[src/rtl/uex_irq_pkg.sv]
// Shared types and limits for the interrupt dispatch controller.
package uex_irq_pkg;

    localparam int unsigned UEX_IRQ_MAX_N = 32;

    typedef enum logic [1:0] {
        IDLE   = 2'd0,
        REQ    = 2'd1,
        ACTIVE = 2'd2
    } uex_irq_state_e;

endpackage

[src/rtl/uex_irq_arb.sv]
// Interrupt arbiter: picks one eligible channel, fixed-priority or round-robin.
module uex_irq_arb
    import uex_irq_pkg::*;
#(
    parameter int unsigned  N_IRQ = 8,
    parameter bit           RR_EN = 1'b1,
    localparam int unsigned ID_W  = (N_IRQ > 2) ? $clog2(N_IRQ) : 1
) (
    input  logic             clock,
    input  logic             reset,
    input  logic [N_IRQ-1:0] eligible,
    input  logic             grant,
    output logic [ID_W-1:0]  winner_id,
    output logic             any_valid
);

    logic [ID_W-1:0]    ptr_q;
    logic [ID_W-1:0]    base_c;
    logic [ID_W-1:0]    offset_c;
    logic [2*N_IRQ-1:0] doubled_c;
    logic [N_IRQ-1:0]   rotated_c;
    logic [ID_W:0]      sum_c;
    logic [ID_W:0]      next_ptr_c;

    // Rotate the request vector so the search base sits at bit 0.
    assign base_c    = RR_EN ? ptr_q : '0;
    assign doubled_c = {eligible, eligible} >> base_c;
    assign rotated_c = doubled_c[N_IRQ-1:0];
    assign any_valid = |eligible;

    // Lowest set bit of the rotated vector is the distance from the base.
    always_comb begin
        offset_c = '0;
        for (int i = int'(N_IRQ) - 1; i >= 0; i--) begin
            if (rotated_c[i]) begin
                offset_c = ID_W'(i);
            end
        end
    end

    // Map the distance back to an absolute channel index, modulo N_IRQ.
    always_comb begin
        sum_c = {1'b0, base_c} + {1'b0, offset_c};
        if (sum_c >= (ID_W+1)'(N_IRQ)) begin
            sum_c = sum_c - (ID_W+1)'(N_IRQ);
        end
    end

    assign winner_id = sum_c[ID_W-1:0];

    // Search base for the next round: one past the channel just granted.
    always_comb begin
        next_ptr_c = {1'b0, winner_id} + (ID_W+1)'(1);
        if (next_ptr_c >= (ID_W+1)'(N_IRQ)) begin
            next_ptr_c = '0;
        end
    end

    // Round-robin pointer register.
    always_ff @(posedge clock or posedge reset) begin
        if (reset) begin
            ptr_q <= '0;
        end else if (RR_EN && grant) begin
            ptr_q <= next_ptr_c[ID_W-1:0];
        end
    end

endmodule

[src/rtl/uex_irq_ctrl.sv]
// Interrupt controller: latches sources, masks them and dispatches one at a time.
module uex_irq_ctrl
    import uex_irq_pkg::*;
#(
    parameter int unsigned      N_IRQ     = 8,
    parameter logic [N_IRQ-1:0] EDGE_MASK = '0,
    parameter bit               RR_EN     = 1'b1,
    localparam int unsigned     ID_W      = (N_IRQ > 2) ? $clog2(N_IRQ) : 1
) (
    input  logic             clock,
    input  logic             reset,
    input  logic [N_IRQ-1:0] irq_i,
    input  logic             mask_wr,
    input  logic [N_IRQ-1:0] mask_wdata,
    output logic [N_IRQ-1:0] mask_o,
    output logic [N_IRQ-1:0] pending_o,
    output logic             req_valid,
    output logic [ID_W-1:0]  req_id,
    input  logic             req_ready,
    input  logic             eoi,
    output logic             busy_o,
    output logic [31:0]      irq_count_o
);

    if (N_IRQ < 2 || N_IRQ > UEX_IRQ_MAX_N) begin : g_bad_n
        $error("uex_irq_ctrl: N_IRQ out of range");
    end

    uex_irq_state_e   state_q, state_d;
    logic [N_IRQ-1:0] prev_q, pending_q, mask_q;
    logic             req_valid_q, busy_q;
    logic [ID_W-1:0]  req_id_q;
    logic [31:0]      count_q;

    logic [N_IRQ-1:0] id_onehot_c, inservice_c, eligible_c;
    logic [N_IRQ-1:0] rise_c, edge_clr_c, pending_d;
    logic             handshake_c, grant_c;
    logic             any_valid;
    logic [ID_W-1:0]  winner_id;

    // Eligibility and pending-update terms.
    assign id_onehot_c = N_IRQ'(1) << req_id_q;
    assign handshake_c = (state_q == REQ) && req_ready;
    assign grant_c     = (state_q == IDLE) && any_valid;
    assign inservice_c = (state_q == ACTIVE) ? id_onehot_c : '0;
    assign eligible_c  = pending_q & mask_q & ~inservice_c;
    assign rise_c      = irq_i & ~prev_q;
    assign edge_clr_c  = handshake_c ? id_onehot_c : '0;
    // A rising edge wins over a same-cycle handshake clear.
    assign pending_d   = (EDGE_MASK & ((pending_q & ~edge_clr_c) | rise_c))
                       | (~EDGE_MASK & irq_i);

    uex_irq_arb #(
        .N_IRQ (N_IRQ),
        .RR_EN (RR_EN)
    ) u_arb (
        .clock     (clock),
        .reset     (reset),
        .eligible  (eligible_c),
        .grant     (grant_c),
        .winner_id (winner_id),
        .any_valid (any_valid)
    );

    // Dispatch FSM next-state logic.
    always_comb begin
        state_d = state_q;
        unique case (state_q)
            IDLE:    if (any_valid) state_d = REQ;
            REQ:     if (req_ready) state_d = ACTIVE;
            ACTIVE:  if (eoi)       state_d = IDLE;
            default: state_d = IDLE;
        endcase
    end

    // Dispatch FSM state register.
    always_ff @(posedge clock or posedge reset) begin
        if (reset) begin
            state_q <= IDLE;
        end else begin
            state_q <= state_d;
        end
    end

    // Source history, pending, mask, request and counter registers.
    always_ff @(posedge clock or posedge reset) begin
        if (reset) begin
            prev_q      <= '0;
            pending_q   <= '0;
            mask_q      <= '0;
            req_valid_q <= 1'b0;
            busy_q      <= 1'b0;
            req_id_q    <= '0;
            count_q     <= '0;
        end else begin
            prev_q      <= irq_i;
            pending_q   <= pending_d;
            req_valid_q <= (state_d == REQ);
            busy_q      <= (state_d == ACTIVE);
            if (mask_wr) begin
                mask_q <= mask_wdata;
            end
            if (grant_c) begin
                req_id_q <= winner_id;
            end
            if (handshake_c) begin
                count_q <= count_q + 32'd1;
            end
        end
    end

    assign mask_o      = mask_q;
    assign pending_o   = pending_q;
    assign req_valid   = req_valid_q;
    assign req_id      = req_id_q;
    assign busy_o      = busy_q;
    assign irq_count_o = count_q;

endmodule

[config.mk]
export PLATFORM = ihp-sg13g2
export DESIGN_NAME = uex_irq_ctrl
export DESIGN_NICKNAME = d
export VERILOG_FILES = /design/src/rtl/uex_irq_pkg.sv /design/src/rtl/uex_irq_arb.sv /design/src/rtl/uex_irq_ctrl.sv
export SDC_FILE = /design/constraint.sdc
export NUM_CORES = 1
export LEC_CHECK = 0
export BUFFER_PORTS_ARGS = -buffer_cell sg13g2_buf_2
export CORE_UTILIZATION = 55
export DETAILED_ROUTE_END_ITERATION = 8
export HOLD_SLACK_MARGIN = 0.1
export PLACE_DENSITY = 0.81
export SETUP_SLACK_MARGIN = 0.1
export SYNTH_ARGS = -nofsm -noshare
export SYNTH_HDL_FRONTEND = slang
export SYNTH_HIERARCHICAL = 1
export SYNTH_SLANG_ARGS = --single-unit
[constraint.sdc]
create_clock -name clock -period 2.3 [get_ports clock]
set_input_delay 0.46 -clock clock [delete_from_list [all_inputs] [get_ports clock]]
set_output_delay 0.46 -clock clock [all_outputs]
set_load 0.005 [all_outputs]
[ihp-sg13g2_excerpts/config.mk]
# Some lines of ihp-sg13g2/config.mk
# A value set with ?= is a default, which the design's own settings replace.
export DONT_USE_CELLS += \
sg13g2_lgcp_1 \
sg13g2_sighold \
sg13g2_slgcp_1 \
sg13g2_dfrbp_2
export CORE_MARGIN ?= 17.5
export PLACE_DENSITY ?= 0.65
export MIN_ROUTING_LAYER    ?= Metal2
export MAX_ROUTING_LAYER    ?= Metal5
[ihp-sg13g2_excerpts/tech.lef]
# Some lines of ihp-sg13g2/lef/sg13g2_tech.lef
LAYER Metal1
  TYPE ROUTING ;
  DIRECTION HORIZONTAL ;
  PITCH 0.42 ;
  WIDTH 0.16 ;
END Metal1
LAYER Metal2
  TYPE ROUTING ;
  DIRECTION VERTICAL ;
  PITCH 0.48 ;
  WIDTH 0.20 ;
END Metal2
LAYER Metal3
  TYPE ROUTING ;
  DIRECTION HORIZONTAL ;
  PITCH 0.42 ;
  WIDTH 0.20 ;
END Metal3
LAYER Metal4
  TYPE ROUTING ;
  DIRECTION VERTICAL ;
  PITCH 0.48 ;
  WIDTH 0.20 ;
END Metal4
LAYER Metal5
  TYPE ROUTING ;
  DIRECTION HORIZONTAL ;
  PITCH 0.42 ;
  WIDTH 0.20 ;
END Metal5
# Some lines of ihp-sg13g2/lef/sg13g2_stdcell.lef
SITE CoreSite
  CLASS CORE ;
  SIZE 0.48 BY 3.78 ;
END CoreSite
[ihp-sg13g2_excerpts/setRC.tcl]
# Some lines of ihp-sg13g2/setRC.tcl
# kohm/um and pF/um, for estimates until the routed wires are extracted.
set_layer_rc -layer Metal2 -resistance 2.53519E-03 -capacitance 1.69121E-04
set_layer_rc -layer Metal3 -resistance 1.54329E-03 -capacitance 1.82832E-04
set_layer_rc -layer Metal4 -resistance 6.31424E-04 -capacitance 1.66454E-04
set_layer_rc -layer Metal5 -resistance 6.84051E-04 -capacitance 8.57431E-05
set_wire_rc -signal -resistance 2.07259E-03 -capacitance 1.73072E-04
set_wire_rc -clock -resistance 2.48603E-03 -capacitance 1.44812E-04
[ihp-sg13g2_excerpts/cells.lib]
/* An excerpt, not the whole library; the values are those that the flow read. Cells: for some kinds
   of gate, the type with the most total area after synthesis of the first run. Some cells of the
   worst setup path after layout of the first run are included. Delay tables are given for some arcs
   of that path. Of an arc's conditions, only those that set its delay on the path are kept. Other
   cells, attributes and tables are omitted. */
/* ihp-sg13g2/lib/sg13g2_stdcell_typ_1p20V_25C.lib */
library (sg13g2_stdcell_typ_1p20V_25C) {
  delay_model : table_lookup;
  capacitive_load_unit (1,pf);
  leakage_power_unit : "1pW";
  time_unit : "1ns";
  voltage_unit : "1V";
  input_threshold_pct_fall : 50;
  input_threshold_pct_rise : 50;
  nom_temperature : 25;
  nom_voltage : 1.2;
  output_threshold_pct_fall : 50;
  output_threshold_pct_rise : 50;
  slew_lower_threshold_pct_fall : 20;
  slew_lower_threshold_pct_rise : 20;
  slew_upper_threshold_pct_fall : 80;
  slew_upper_threshold_pct_rise : 80;
  operating_conditions (sg13g2_stdcell_typ_1p20V_25C) {
    process : 1;
    temperature : 25;
    voltage : 1.2;
  }
  lu_table_template (TIMING_DELAY_7x7ds1) {
    variable_1 : input_net_transition;
    variable_2 : total_output_net_capacitance;
  }
  cell (sg13g2_a221oi_1) {
    area : 14.5152;
    pin (Y) {
      direction : "output";
      function : "!((A1*A2)+(B1*B2)+C1)";
      timing () {
        related_pin : "B2";
        timing_sense : negative_unate;
        timing_type : combinational;
        when : "(A1 * !A2 * B1 * !C1)";
        cell_rise (TIMING_DELAY_7x7ds1) {
          index_1 ("0.0186, 0.0966, 0.174, 0.3294, 0.6408, 1.263, 2.5074");
          index_2 ("0.001, 0.0234, 0.039, 0.0648, 0.108, 0.18, 0.3");
          values ( \
            "0.107336, 0.3069, 0.444153, 0.670791, 1.05023, 1.68157, 2.73412", \
            "0.136267, 0.33759, 0.475176, 0.70241, 1.08132, 1.71433, 2.76564", \
            "0.157489, 0.364341, 0.502094, 0.729024, 1.10886, 1.74051, 2.79396", \
            "0.190059, 0.415989, 0.55627, 0.784059, 1.16386, 1.79589, 2.8489", \
            "0.23475, 0.5061, 0.657984, 0.894278, 1.27707, 1.90975, 2.9628", \
            "0.292029, 0.639331, 0.81966, 1.08393, 1.48967, 2.13348, 3.18669", \
            "0.375875, 0.83052, 1.06028, 1.38107, 1.84952, 2.54799, 3.6347" \
          );
        }
      }
    }
    pin (A1) {
      direction : "input";
      capacitance : 0.00296655;
    }
    pin (A2) {
      direction : "input";
      capacitance : 0.00300247;
    }
    pin (B1) {
      direction : "input";
      capacitance : 0.00292453;
    }
    pin (B2) {
      direction : "input";
      capacitance : 0.00302059;
    }
    pin (C1) {
      direction : "input";
      capacitance : 0.0028559;
    }
  }
  cell (sg13g2_dfrbpq_1) {
    area : 48.9888;
    cell_leakage_power : 510.516;
    pin (Q) {
      direction : "output";
      function : "IQ";
    }
    pin (CLK) {
      direction : "input";
      capacitance : 0.00276968;
    }
    pin (D) {
      direction : "input";
      capacitance : 0.00141962;
    }
    pin (RESET_B) {
      direction : "input";
      capacitance : 0.00508666;
    }
    ff (IQ,IQN) {
      clear : "RESET_B'";
      clocked_on : "CLK";
      next_state : "D";
    }
  }
  cell (sg13g2_mux2_1) {
    area : 18.144;
    cell_leakage_power : 246.339;
    pin (X) {
      direction : "output";
      function : "(!S*A0)+(S*A1)";
    }
    pin (A0) {
      direction : "input";
      capacitance : 0.00278055;
    }
    pin (A1) {
      direction : "input";
      capacitance : 0.00288461;
    }
    pin (S) {
      direction : "input";
      capacitance : 0.00505031;
    }
  }
  cell (sg13g2_nand2_1) {
    area : 7.2576;
    cell_leakage_power : 81.2456;
    pin (Y) {
      direction : "output";
      function : "!(A*B)";
    }
    pin (A) {
      direction : "input";
      capacitance : 0.00288593;
    }
    pin (B) {
      direction : "input";
      capacitance : 0.00297812;
    }
  }
  cell (sg13g2_nand3_1) {
    area : 9.072;
    pin (Y) {
      direction : "output";
      function : "!(A*B*C)";
      timing () {
        related_pin : "A";
        timing_sense : negative_unate;
        timing_type : combinational;
        cell_fall (TIMING_DELAY_7x7ds1) {
          index_1 ("0.0186, 0.0966, 0.174, 0.3294, 0.6408, 1.263, 2.5074");
          index_2 ("0.001, 0.0234, 0.039, 0.0648, 0.108, 0.18, 0.3");
          values ( \
            "0.0439296, 0.180243, 0.273306, 0.426913, 0.684112, 1.11264, 1.82685", \
            "0.0694206, 0.217081, 0.310674, 0.464647, 0.722055, 1.15111, 1.86538", \
            "0.0856332, 0.252329, 0.347774, 0.502035, 0.759518, 1.18809, 1.90242", \
            "0.108146, 0.311207, 0.416124, 0.575859, 0.834069, 1.2623, 1.97746", \
            "0.140848, 0.401689, 0.527262, 0.708536, 0.98259, 1.41476, 2.12781", \
            "0.187646, 0.531913, 0.692326, 0.915855, 1.23504, 1.70455, 2.43509", \
            "0.254861, 0.712685, 0.926169, 1.21319, 1.61689, 2.17871, 2.99382" \
          );
        }
      }
    }
    pin (A) {
      direction : "input";
      capacitance : 0.00287977;
    }
    pin (B) {
      direction : "input";
      capacitance : 0.00300949;
    }
    pin (C) {
      direction : "input";
      capacitance : 0.00297917;
    }
  }
  cell (sg13g2_xnor2_1) {
    area : 14.5152;
    cell_leakage_power : 194.767;
    pin (Y) {
      direction : "output";
      function : "!(A^B)";
    }
    pin (A) {
      direction : "input";
      capacitance : 0.00562179;
    }
    pin (B) {
      direction : "input";
      capacitance : 0.00508831;
    }
  }
}
# ---- Cells and area after synthesis of the first run, for the excerpt's cell types
# lib_cell n total_area_um2
set synth_cells_by_type {}
lappend synth_cells_by_type {dfrbpq_1 56 2743.4}
lappend synth_cells_by_type {mux2_1 25 453.6}
lappend synth_cells_by_type {xnor2_1 30 435.5}
lappend synth_cells_by_type {nand2_1 26 188.7}
lappend synth_cells_by_type {nand3_1 11 99.8}
lappend synth_cells_by_type {a221oi_1 2 29.0}
lappend synth_cells_by_type {{other types (27)} 144 1616.6}
lappend synth_cells_by_type {total 294 5566.5}

# ---- Slew, load and delay along the final worst setup path of the first run
# Loads are pin plus wire capacitance. Wire resistance can move a delay away from a plain table lookup.
dict set report layout_path_start {
  path_kind {register -> register}
  launch_clock_arrival_ns 0.2269
}
# lib_cell arc edge_in_out input_wire_delay_ns input_transition_ns fanout load_pF cell_delay_ns t_out_ns
set layout_arcs {}
lappend layout_arcs {dfrbpq_1 {CLK -> Q} {rise -> fall} 0.0000 0.0486 5 0.0220 0.2202 0.4470}
lappend layout_arcs {nand2b_2 {A_N -> Y} {fall -> fall} 0.0003 0.0752 3 0.0270 0.1706 0.6179}
lappend layout_arcs {nor2_2 {A -> Y} {fall -> rise} 0.0007 0.1019 4 0.0282 0.1525 0.7711}
lappend layout_arcs {a21oi_2 {A1 -> Y} {rise -> fall} 0.0004 0.1327 4 0.0164 0.1122 0.8836}
lappend layout_arcs {mux2_1 {A1 -> X} {fall -> fall} 0.0002 0.0804 3 0.0124 0.1606 1.0443}
lappend layout_arcs {mux2_1 {A1 -> X} {fall -> fall} 0.0002 0.0620 2 0.0078 0.1374 1.1819}
lappend layout_arcs {or3_1 {A -> X} {fall -> fall} 0.0001 0.0477 2 0.0085 0.1681 1.3500}
lappend layout_arcs {a221oi_1 {B2 -> Y} {fall -> rise} 0.0001 0.0492 3 0.0103 0.2020 1.5521}
lappend layout_arcs {a22oi_1 {B2 -> Y} {rise -> fall} 0.0001 0.1906 4 0.0164 0.1697 1.7220}
lappend layout_arcs {o21ai_1 {A2 -> Y} {fall -> rise} 0.0002 0.1434 1 0.0035 0.1198 1.8420}
lappend layout_arcs {nand3_1 {A -> Y} {rise -> fall} 0.0000 0.0901 1 0.0061 0.1006 1.9426}
lappend layout_arcs {xnor2_1 {B -> Y} {fall -> rise} 0.0001 0.0820 1 0.0064 0.1035 2.0462}
lappend layout_arcs {nand2_1 {A -> Y} {rise -> fall} 0.0001 0.0920 1 0.0043 0.0679 2.1141}
lappend layout_arcs {o21ai_1 {B1 -> Y} {fall -> rise} 0.0000 0.0554 1 0.0020 0.0412 2.1553}
dict set report layout_path_end {
  arrival_time_ns 2.1553
  t_required_ns 2.4005
  path_slack_ns 0.2452
}

==> flow_metrics.tcl, run 1 <==
set metrics [dict create \
    status "complete, no violations" \
    slew_violations 0 \
    fp-row-count 26 \
    multi_input_area_mm2 0.00263 \
    crit_required_ns 2.40 \
    gp_congestion 0.568 \
    cpPeakStageDelay_ns 0.22 \
    avgRoutedWirePerCell_um 26.5 \
    path_buf_inv 0 \
    cp.arrival_ns 2.16 \
    ys_seq_elements 56 \
    regArea_mm2 0.00274 \
    synth_nets 315 \
    setup.worst_path.class "flip-flop to flip-flop" \
    syn2layout_area_growth_pct 14.9 \
    synth_seq_area_share 0.493 \
    cts-root-buf "buf_4" \
    syn_avg_cell_area_um2 18.9 \
    n_fill_cell 487 \
    drc_errors 0 \
    hold_class "flip-flop to flip-flop" \
    path_delay_family "simple AND/OR/NAND/NOR gates" \
    fp.dieW_um 136 \
    totalPowerFinal_mw 3.12 \
    tightest_slew_ns 0.290 \
    path_cells "nand2b_2, nor2_2, a21oi_2, mux2_1, mux2_1, or3_1, a221oi_1, a22oi_1, o21ai_1, nand3_1, xnor2_1, nand2_1, o21ai_1" \
    die-area_mm2 0.0184 \
    fin_nets 409 \
    drtIter0Drc 176 \
    diodes 0 \
    final.period_utilization 0.893 \
    finalHoldViolCount 0 \
    wl_metal3_um 4130 \
    wl_metal2_um 5750 \
    relSlewSlack 0.884 \
    core-area_mm2 0.00986 \
    synth.yosys.warnings 4 \
    ys.flop_type "dfrbpq_1" \
    port_buffers 73 \
    synth_cell_types 33 \
    min_period_ns 2.05 \
    vdd_ir_drop_max_mv 5.23 \
    mostFrequentLayoutCells "buf_2, dfrbpq_1, xnor2_1" \
    cts_tree "done" \
    crit_fanout 5 \
    finClkSkew_ns 0.00428 \
    clk_latency_ns 0.23 \
    clk_path_buf_depth 2 \
    num_vias 2423 \
    start_util 0.565 \
    cts.sinks 56 \
    antenna_found_initial 0 \
    tap_cells 0 \
    clkTransAtPathRegs_ns 0.05 \
    mostFrequentLayoutCell "buf_2" \
    grt_max_degree 9 \
    synth_area_mm2 0.00557 \
    tritoncts.num_buffers 9 \
    drt_first_pass_iters 4 \
    clock.fmax_mhz 487 \
    ios 74 \
    final_antenna_net_count 0 \
    via_per_inst 6.28 \
    first_global_vias 2465 \
    dp_hpwl_um 8170 \
    end_kind "flip-flop" \
    cp_slowest_cell "dfrbpq_1" \
    htree_levels 3 \
    grt_pass1_wl_um 15500 \
    cp-start-kind "flip-flop" \
    die_h_um 136 \
    cap_viol_max_count 0 \
    power-per-cell-area_mw_per_mm2 487 \
    p_leak_nw 255 \
    tns_ns 0 \
    grt_util_all_layers 0.0761 \
    drv_fanout 0 \
    rsz0062_at_grt "false" \
    syn_inst 294 \
    wl_metal4_um 342 \
    drive_gt1_frac 0.272 \
    setup_viol 0 \
    totalWireLength_um 10200 \
    overflow 0 \
]
-- cell families (layout without fill, tap and decap cells) --
family / count (synthesis) / after routing / share of synthesized area
xor gates and xnor gates: 39 / 39 / 0.102
and+or+nand+nor: 105 / 105 / 0.167
muxes: 36 / 36 / 0.134
AOI/OAI and AO/OA: 34 / 34 / 0.0609
buffers and inverters: 24 / 116 / 0.0440
DFF: 56 / 56 / 0.493
-- worst register-to-register path, stage by stage (launching register included) --
cell      delay [ns]
dfrbpq_1        0.22
nand2b_2        0.17
nor2_2          0.15
a21oi_2         0.11
mux2_1          0.16
mux2_1          0.14
or3_1           0.17
a221oi_1        0.20
a22oi_1         0.17
o21ai_1         0.12
nand3_1         0.10
xnor2_1         0.10
nand2_1         0.07
o21ai_1         0.04
-- where the power goes --
part           switching [mW]  internal [mW]  total, mW
registers               0.111           1.49       1.60
logic                   0.583          0.599       1.18
clock network           0.187          0.144      0.331
-- stage by stage --
step | instance area (um2) | hold slack [ns] | cells | util | worst slack, ns
final | 6400 | 0.281 | 386 | 0.649 | 0.245
after global routing | 6400 | 0.277 | 386 | 0.649 | 0.0872
after CTS | 6310 | 0.285 | 382 | 0.640 | 0.178
after detailed placement | 6180 | 0.272 | 373 | 0.627 | 0.225
after global placement | 6180 | 0.278 | 373 | 0.627 | 0.303
after floorplan | 5570 | 0.264 | 294 | - | 0.478
-- per-layer routing --
layer,global-route usage,part of all wire,vias up
Metal3,0.115,0.40,59
Metal5,0,0,-
Metal2,0.199,0.56,1110
Metal1,-,-,1254
Metal4,0,0.033,0
-- cells in the mapped netlist (3+ instances only) --
library cell	number	share of area
dfrbpq_1	56	0.49
xnor2_1	30	0.078
nand2_1	26	0.034
mux2_1	25	0.081
nor2_1	23	0.030
a21oi_1	15	0.024
nand4_1	13	0.025
inv_1	12	0.012
nand3_1	11	0.018
o21ai_1	11	0.018
xor2_1	9	0.023
and2_1	8	0.013
nor3_1	8	0.013
mux2_2	7	0.025
buf_8	5	0.021
mux4_1	4	0.027
a21o_1	3	0.0068
buf_1	3	0.0039
nor2b_1	3	0.0049
or2_1	3	0.0049
-- state kept, by name, indices dropped and copies added (netlist names) --
register	flops
irq_count_o	32
state_q	1
busy_o	1
u_arb/base_c	3
req_id	3
mask_o	8
pending_o	8
-- cell type report --
class / instances / area share
Multi-Input combinational cell: 214 / 0.412
Clock buffer: 9 / 0.0204
Inverter: 13 / 0.0113
Timing Repair Buffer: 94 / 0.128
Sequential cell: 56 / 0.429
-- path summary, 6_finish.rpt --
path | start | end | slack, ns | depth (start not counted)
max in group asynchronous | reset | mask_o[6] | 1.22 | 4
max | state_q[0] | req_id[2] | 0.25 | 13
min in group asynchronous | reset | u_arb/base_c[1] | 0.49 | 2
max reg2reg | state_q[0] | req_id[2] | 0.25 | 13
min | irq_count_o[31] | irq_count_o[31] | 0.28 | 1
min reg2reg | irq_count_o[31] | irq_count_o[31] | 0.28 | 1
-- what timing repair did --
| item | CTS | global route |
|---|---|---|
| setup buffers | 0 | 4 |
| gates resized for setup | 0 | 11 |
| hold buffers | 0 | 0 |
| endpoints found under the setup margin | 0 | 6 |
| endpoints found under the hold margin | 0 | 0 |
Note: power is estimated with default switching activity, not from simulation.
==> run 2, diff against run 1 <==
SYNTH_HIERARCHICAL = default   (was 1)
==> run 2 against run 1 <==
Sequential share of layout area shrank 0.50 points. Synthesized cell count up 4.4%. Total power is 0.36% higher. Core utilization up 1.4 points. Critical path type unchanged.
==> flow_metrics.tcl, run 2 <==
set metrics [dict create \
    status "complete, no violations" \
    crit_required_ns 2.42 \
    port_buffers 73 \
    post_dp_cell_area_mm2 0.00626 \
    cp-start-kind "flip-flop" \
    yosysTopAreaCell "dfrbpq_1" \
    fp-row-count 26 \
    cts.sinks 56 \
    slew_violations 0 \
    first_global_vias 2667 \
    fin_cells 412 \
    die_h_um 135 \
    cp_slowest_cell "dfrbpq_1" \
    gp_congestion 0.541 \
    yosys-top-cells-area "dfrbpq_1, xnor2_1, nand2_1, mux2_1, a221oi_1" \
    dp.cells 394 \
    grt_pass1_wl_um 16500 \
    fin_nets 435 \
    ys_seq_elements 56 \
    path_cells "nor2b_2, buf_1, nand4_1, buf_4, a22oi_1, buf_2, buf_1, mux2_1, o21ai_1, nor2b_1, nand3_1, xnor2_1, xnor2_1, mux2_1" \
    largest_reg_flops 32 \
    drt_first_pass_iters 4 \
    synth_seq_area_share 0.498 \
    drc_errors 0 \
    finClkSkew_ns 0.00923 \
    clk_latency_ns 0.24 \
    cap_viol_max_count 0 \
    grt_max_degree 9 \
    num_vias 2588 \
    avgRoutedWirePerCell_um 25.7 \
    final.period_utilization 0.904 \
    path_delay_family "simple AND/OR/NAND/NOR gates" \
    dp_hpwl_um 8410 \
    hold_class "flip-flop to flip-flop" \
    p_leak_nw 244 \
    layout_setup_ws_ns 0.221 \
    whs_ns 0.290 \
    overflow 0 \
    drtIter0Drc 139 \
    power-per-cell-area_mw_per_mm2 483 \
    grt_util_all_layers 0.0806 \
    syn_avg_cell_area_um2 17.9 \
    dp_slack_ns 0.136 \
    setup.worst_path.class "flip-flop to flip-flop" \
    path_buf_inv 4 \
    htree_levels 3 \
    rsz0062_at_grt "true" \
    tns_ns 0 \
    syn2layout_area_growth_pct 17.6 \
    drive_gt1_frac 0.226 \
    fp.dieW_um 135 \
    vdd_ir_drop_max_mv 4.68 \
    drv_fanout 0 \
    start_util 0.564 \
    ios 74 \
    final_antenna_net_count 0 \
    synth_nets 328 \
    clk_path_buf_depth 2 \
    crit_fanout 6 \
    diodes 0 \
    tritoncts.num_buffers 9 \
    mostFrequentLayoutCell "buf_2" \
    cp.arrival_ns 2.19 \
    synth.yosys.warnings 1 \
    totalWireLength_um 10600 \
    hold_buffers 0 \
    relSlewSlack 0.879 \
    synth.top_cell.area_share 0.498 \
    cpPeakStageDelay_ns 0.23 \
    synth_cell_types 33 \
    min_period_ns 2.08 \
    synth_common_cells "dfrbpq_1, nand2_1, xnor2_1, nor2_1" \
    clock.fmax_mhz 481 \
    setup_viol 0 \
    end_kind "flip-flop" \
    core-area_mm2 0.00977 \
    design_area_mm2 0.00647 \
    synth.most_common_cell "dfrbpq_1" \
    via_per_inst 6.28 \
    clkTransAtPathRegs_ns 0.05 \
    cts_tree "done" \
    antenna_found_initial 0 \
    synth_area_mm2 0.00550 \
    syn_inst 307 \
    tap_cells 0 \
    ys.flop_type "dfrbpq_1" \
    cts-root-buf "buf_4" \
    tightest_slew_ns 0.304 \
    mostFrequentLayoutCells "buf_2, dfrbpq_1, nand2_1" \
    die-area_mm2 0.0182 \
    finalHoldViolCount 0 \
]
## run 2: changes by cell type after synthesis, moves of 5 or more
cell / delta
a21oi_1: -10
a221oi_1: +13
a22oi_1: +8
and3_1: +8
buf_1: +7
buf_8: -5
mux2_1: -12
mux2_2: -7
nand2_1: +8
nand2b_1: +9
## run 2: final cells by class
type                       instances  area (um2)
clock buffer                       9         131
fill                             470        3290
multi-input combinational        225        2590
sequential                        56        2740
timing repair buffer             107         925
inverter                          15        81.6
## run 2: metrics by stage
step,util,power (mW)
6_report,0.663,3.13
5_1_grt,0.663,3.31
2_1_floorplan,-,2.45
3_5_place_dp,0.641,2.74
4_1_cts,0.655,3.08
3_3_place_gp,0.641,2.70
## run 2: power by group
group | switching (mW) | internal (mW)
sequential | 0.114 | 1.50
clock | 0.197 | 0.144
combinational | 0.606 | 0.564
total | 0.918 | 2.21
## run 2: worst paths after layout
path / from / to / slack (ns) / depth (start not counted)
worst max-delay path: busy_o / req_id[2] / 0.22 / 14
worst min-delay path: irq_count_o[2] / irq_count_o[2] / 0.29 / 1
worst max register to register: busy_o / req_id[2] / 0.22 / 14
worst min register to register: irq_count_o[2] / irq_count_o[2] / 0.29 / 1
max in group asynchronous: reset / pending_o[7] / 1.20 / 5
min in group asynchronous: reset / irq_count_o[3] / 0.65 / 3
## run 2: cells by family after synthesis
group / count (synthesis) / synth area share
flip-flops: 56 / 0.498
multiplexers: 17 / 0.0705
buffers and inverters: 26 / 0.0307
AO/OA/AOI/OAI: 42 / 0.0879
XOR/XNOR: 38 / 0.100
AND/OR/NAND/NOR: 128 / 0.212
## run 2: what timing repair did
| item | in CTS | in global routing |
|---|---|---|
| setup endpoints to repair | 0 | 4 |
| gates resized for setup | 0 | 2 |
| hold endpoints to repair | 0 | 0 |
| setup buffers | 0 | 9 |
## run 2: metal layers
| layer | wire length (um) | vias to the layer above | global-route usage |
|---|---|---|---|
| Metal1 | - | 1345 | - |
| Metal2 | 5820 | 1171 | 0.209 |
| Metal3 | 4410 | 70 | 0.122 |
| Metal4 | 339 | 2 | 0.00182 |
| Metal5 | 6 | - | 0 |
==> run 3, diff against run 2 <==
==> constraint.sdc (replaced) <==
create_clock -name clock -period 2.1 [get_ports clock]
set_input_delay 0.315 -clock clock [delete_from_list [all_inputs] [get_ports clock]]
set_output_delay 0.315 -clock clock [all_outputs]
set_load 0.005 [all_outputs]
==> run 3 against run 2 <==
Worst setup slack worse by 0.22 ns. Count of clock-buffer cells in the layout is the same. Non-clock buffer count increased by 49. Wire length is 6.7% higher. Register-to-register slack worse by 0.22 ns. Total power is 14% higher. Cell count grew 12%. Sequential cell count did not move. Critical path type unchanged.
==> flow_metrics.tcl, run 3 (synthesis results as in run 2) <==
set metrics [dict create \
    status "complete, no violations" \
    overflow 0 \
    die-area_mm2 0.0182 \
    reg2reg_from "busy_o" \
    die_h_um 135 \
    cp-start-kind "flip-flop" \
    cts-root-buf "buf_4" \
    grt_max_degree 9 \
    totalPowerFinal_mw 3.58 \
    p_leak_nw 222 \
    switchingPower_mw 1.07 \
    gp_congestion 0.558 \
    fin_cells 461 \
    setup_viol 0 \
    final_core_util 0.704 \
    vdd_ir_drop_max_mv 7.38 \
    largest_reg_flops 32 \
    core-area_mm2 0.00977 \
    antenna_found_initial 0 \
    end_kind "flip-flop" \
    avgRoutedWirePerCell_um 24.5 \
    drv_fanout 0 \
    mostFrequentLayoutCells "buf_2, buf_1, dfrbpq_1" \
    reg2reg_to "irq_count_o[3]" \
    tritoncts.num_buffers 9 \
    cap_viol_max_count 0 \
    hold_buffers 0 \
    wl_metal3_um 4580 \
    grt_util_all_layers 0.0819 \
    drive_gt1_frac 0.219 \
    diodes 0 \
    totalWireLength_um 11300 \
    crit_required_ns 2.20 \
    cp_slowest_cell "dfrbpq_2" \
    tightest_slew_ns 0.265 \
    clkTransAtPathRegs_ns 0.05 \
    worstHoldEndpoint "pending_o[3]" \
    clk_latency_ns 0.23 \
    syn2layout_area_growth_pct 24.9 \
    whs_path_depth 1 \
    power-per-cell-area_mw_per_mm2 521 \
    combPwrFrac 0.400 \
    fin_nets 484 \
    via_per_inst 6.06 \
    dp_hpwl_um 8390 \
    fp-row-count 26 \
    slew_violations 0 \
    finalHoldViolCount 0 \
    tap_cells 0 \
    cpMostUsedCell "buf_1" \
    p_int_mw 2.51 \
    clock.fmax_mhz 477 \
    cts.sinks 56 \
    crit_fanout 5 \
    setup.worst_path.class "flip-flop to flip-flop" \
    cp.arrival_ns 2.19 \
    grt_pass1_wl_um 16900 \
    clk_path_buf_depth 2 \
    port_buffers 73 \
    holdCritStartpoint "irq_i[3]" \
    hold_class "primary input to flip-flop" \
    cpPeakStageDelay_ns 0.21 \
    power_switching_share 0.300 \
    min_period_ns 2.09 \
    ios 74 \
    drc_errors 0 \
    wl_metal4_um 605 \
    num_vias 2795 \
    cts_tree "done" \
    wl_metal2_um 6040 \
    layout_setup_ws_ns 0.00564 \
    htree_levels 3 \
    dp_slack_ns -0.0686 \
    drt_first_pass_iters 6 \
    relSlewSlack 0.894 \
    fp.dieW_um 135 \
    reg2regPathDepth 23 \
    seqPwrFrac 0.496 \
    dp.cells 396 \
    n_fill_cell 465 \
    drtIter0Drc 173 \
    rsz0062_at_grt "true" \
    final.period_utilization 0.997 \
    whs_ns 0.169 \
    final_antenna_net_count 0 \
    path_cells "buf_1, nand3b_1, buf_1, buf_1, buf_1, buf_1, buf_1, buf_1, buf_1, buf_1, buf_1, buf_1, buf_1, buf_1, buf_1, buf_1, buf_1, buf_1, buf_1, buf_1, buf_1, nor2_1, xnor2_1" \
    ff2ff_setup_slack_ns 0.006 \
    clkPwrFrac 0.104 \
    finClkSkew_ns 0.00602 \
    start_util 0.564 \
    first_global_vias 2662 \
    mostFrequentLayoutCell "buf_2" \
]
-- run 3: cell count changes in the layout (fill, tap and decap cells not counted), moves of 2 or more --
cell / before / now
dfrbpq_1: 56 / 54
buf_1: 28 / 76
nor3_1: 4 / 2
nor3_2: 1 / 3
dfrbpq_2: 0 / 2
-- run 3: worst max-delay path: cells and delay by family, from the launching register on --
| kind | cells | cell delay (ns) |
|---|---|---|
| xor gates and xnor gates | 1 | 0.12 |
| buffers and inverters | 20 | 1.40 |
| and+or+nand+nor | 2 | 0.24 |
| DFF | 1 | 0.21 |
-- run 3: routing by layer --
layer   global-route usage  part of all wire  vias up
Metal5                   0            0.0056        -
Metal1                   -                 -     1442
Metal3               0.126              0.41      111
Metal4             0.00104             0.054        7
Metal2               0.211              0.53     1235
-- run 3: per-stage QoR --
stage                     setup TNS, ns  area (um2)
after CTS                             0        6500
after global routing             -0.174        6870
final                                 0        6870
after global placement                0        6280
after floorplan                       0        5500
after detailed placement         -0.152        6280
-- run 3: how the worst max path moves through the flow --
stage | from | to | slack [ns] | cells after the start
2_1_floorplan | req_ready | irq_count_o[31] | 0.11 | 11
5_1_grt | busy_o | irq_count_o[3] | -0.13 | 23
6_report | busy_o | irq_count_o[3] | 0.006 | 23
3_3_place_gp | busy_o | u_arb.base_c[2] | 0.04 | 11
3_5_place_dp | busy_o | req_id[2] | -0.07 | 11
4_1_cts | u_arb.base_c[1] | req_id[2] | 0.11 | 11
-- run 3: cell type report --
| class | count | area (um2) | area share |
|---|---|---|---|
| sequential | 56 | 2750 | 0.400 |
| multi-input combinational | 225 | 2620 | 0.381 |
| timing repair buffer | 156 | 1300 | 0.189 |
| clock buffer | 9 | 131 | 0.0190 |
| inverter | 15 | 81.6 | 0.0119 |
-- run 3: timing repair --
item,in CTS,in global routing
setup endpoints to repair,4,7
pin swaps,9,17
setup buffers,10,46
gates resized for setup,6,7
-- run 3: power by group through the flow --
stage / clock [mW] / combinational (mW) / sequential [mW]
after global placement: 0 / 1.19 / 1.79
final: 0.371 / 1.43 / 1.78
after detailed placement: 0 / 1.24 / 1.79
after CTS: 0.382 / 1.28 / 1.78
after floorplan: 0 / 0.935 / 1.75
after global routing: 0.425 / 1.57 / 1.80
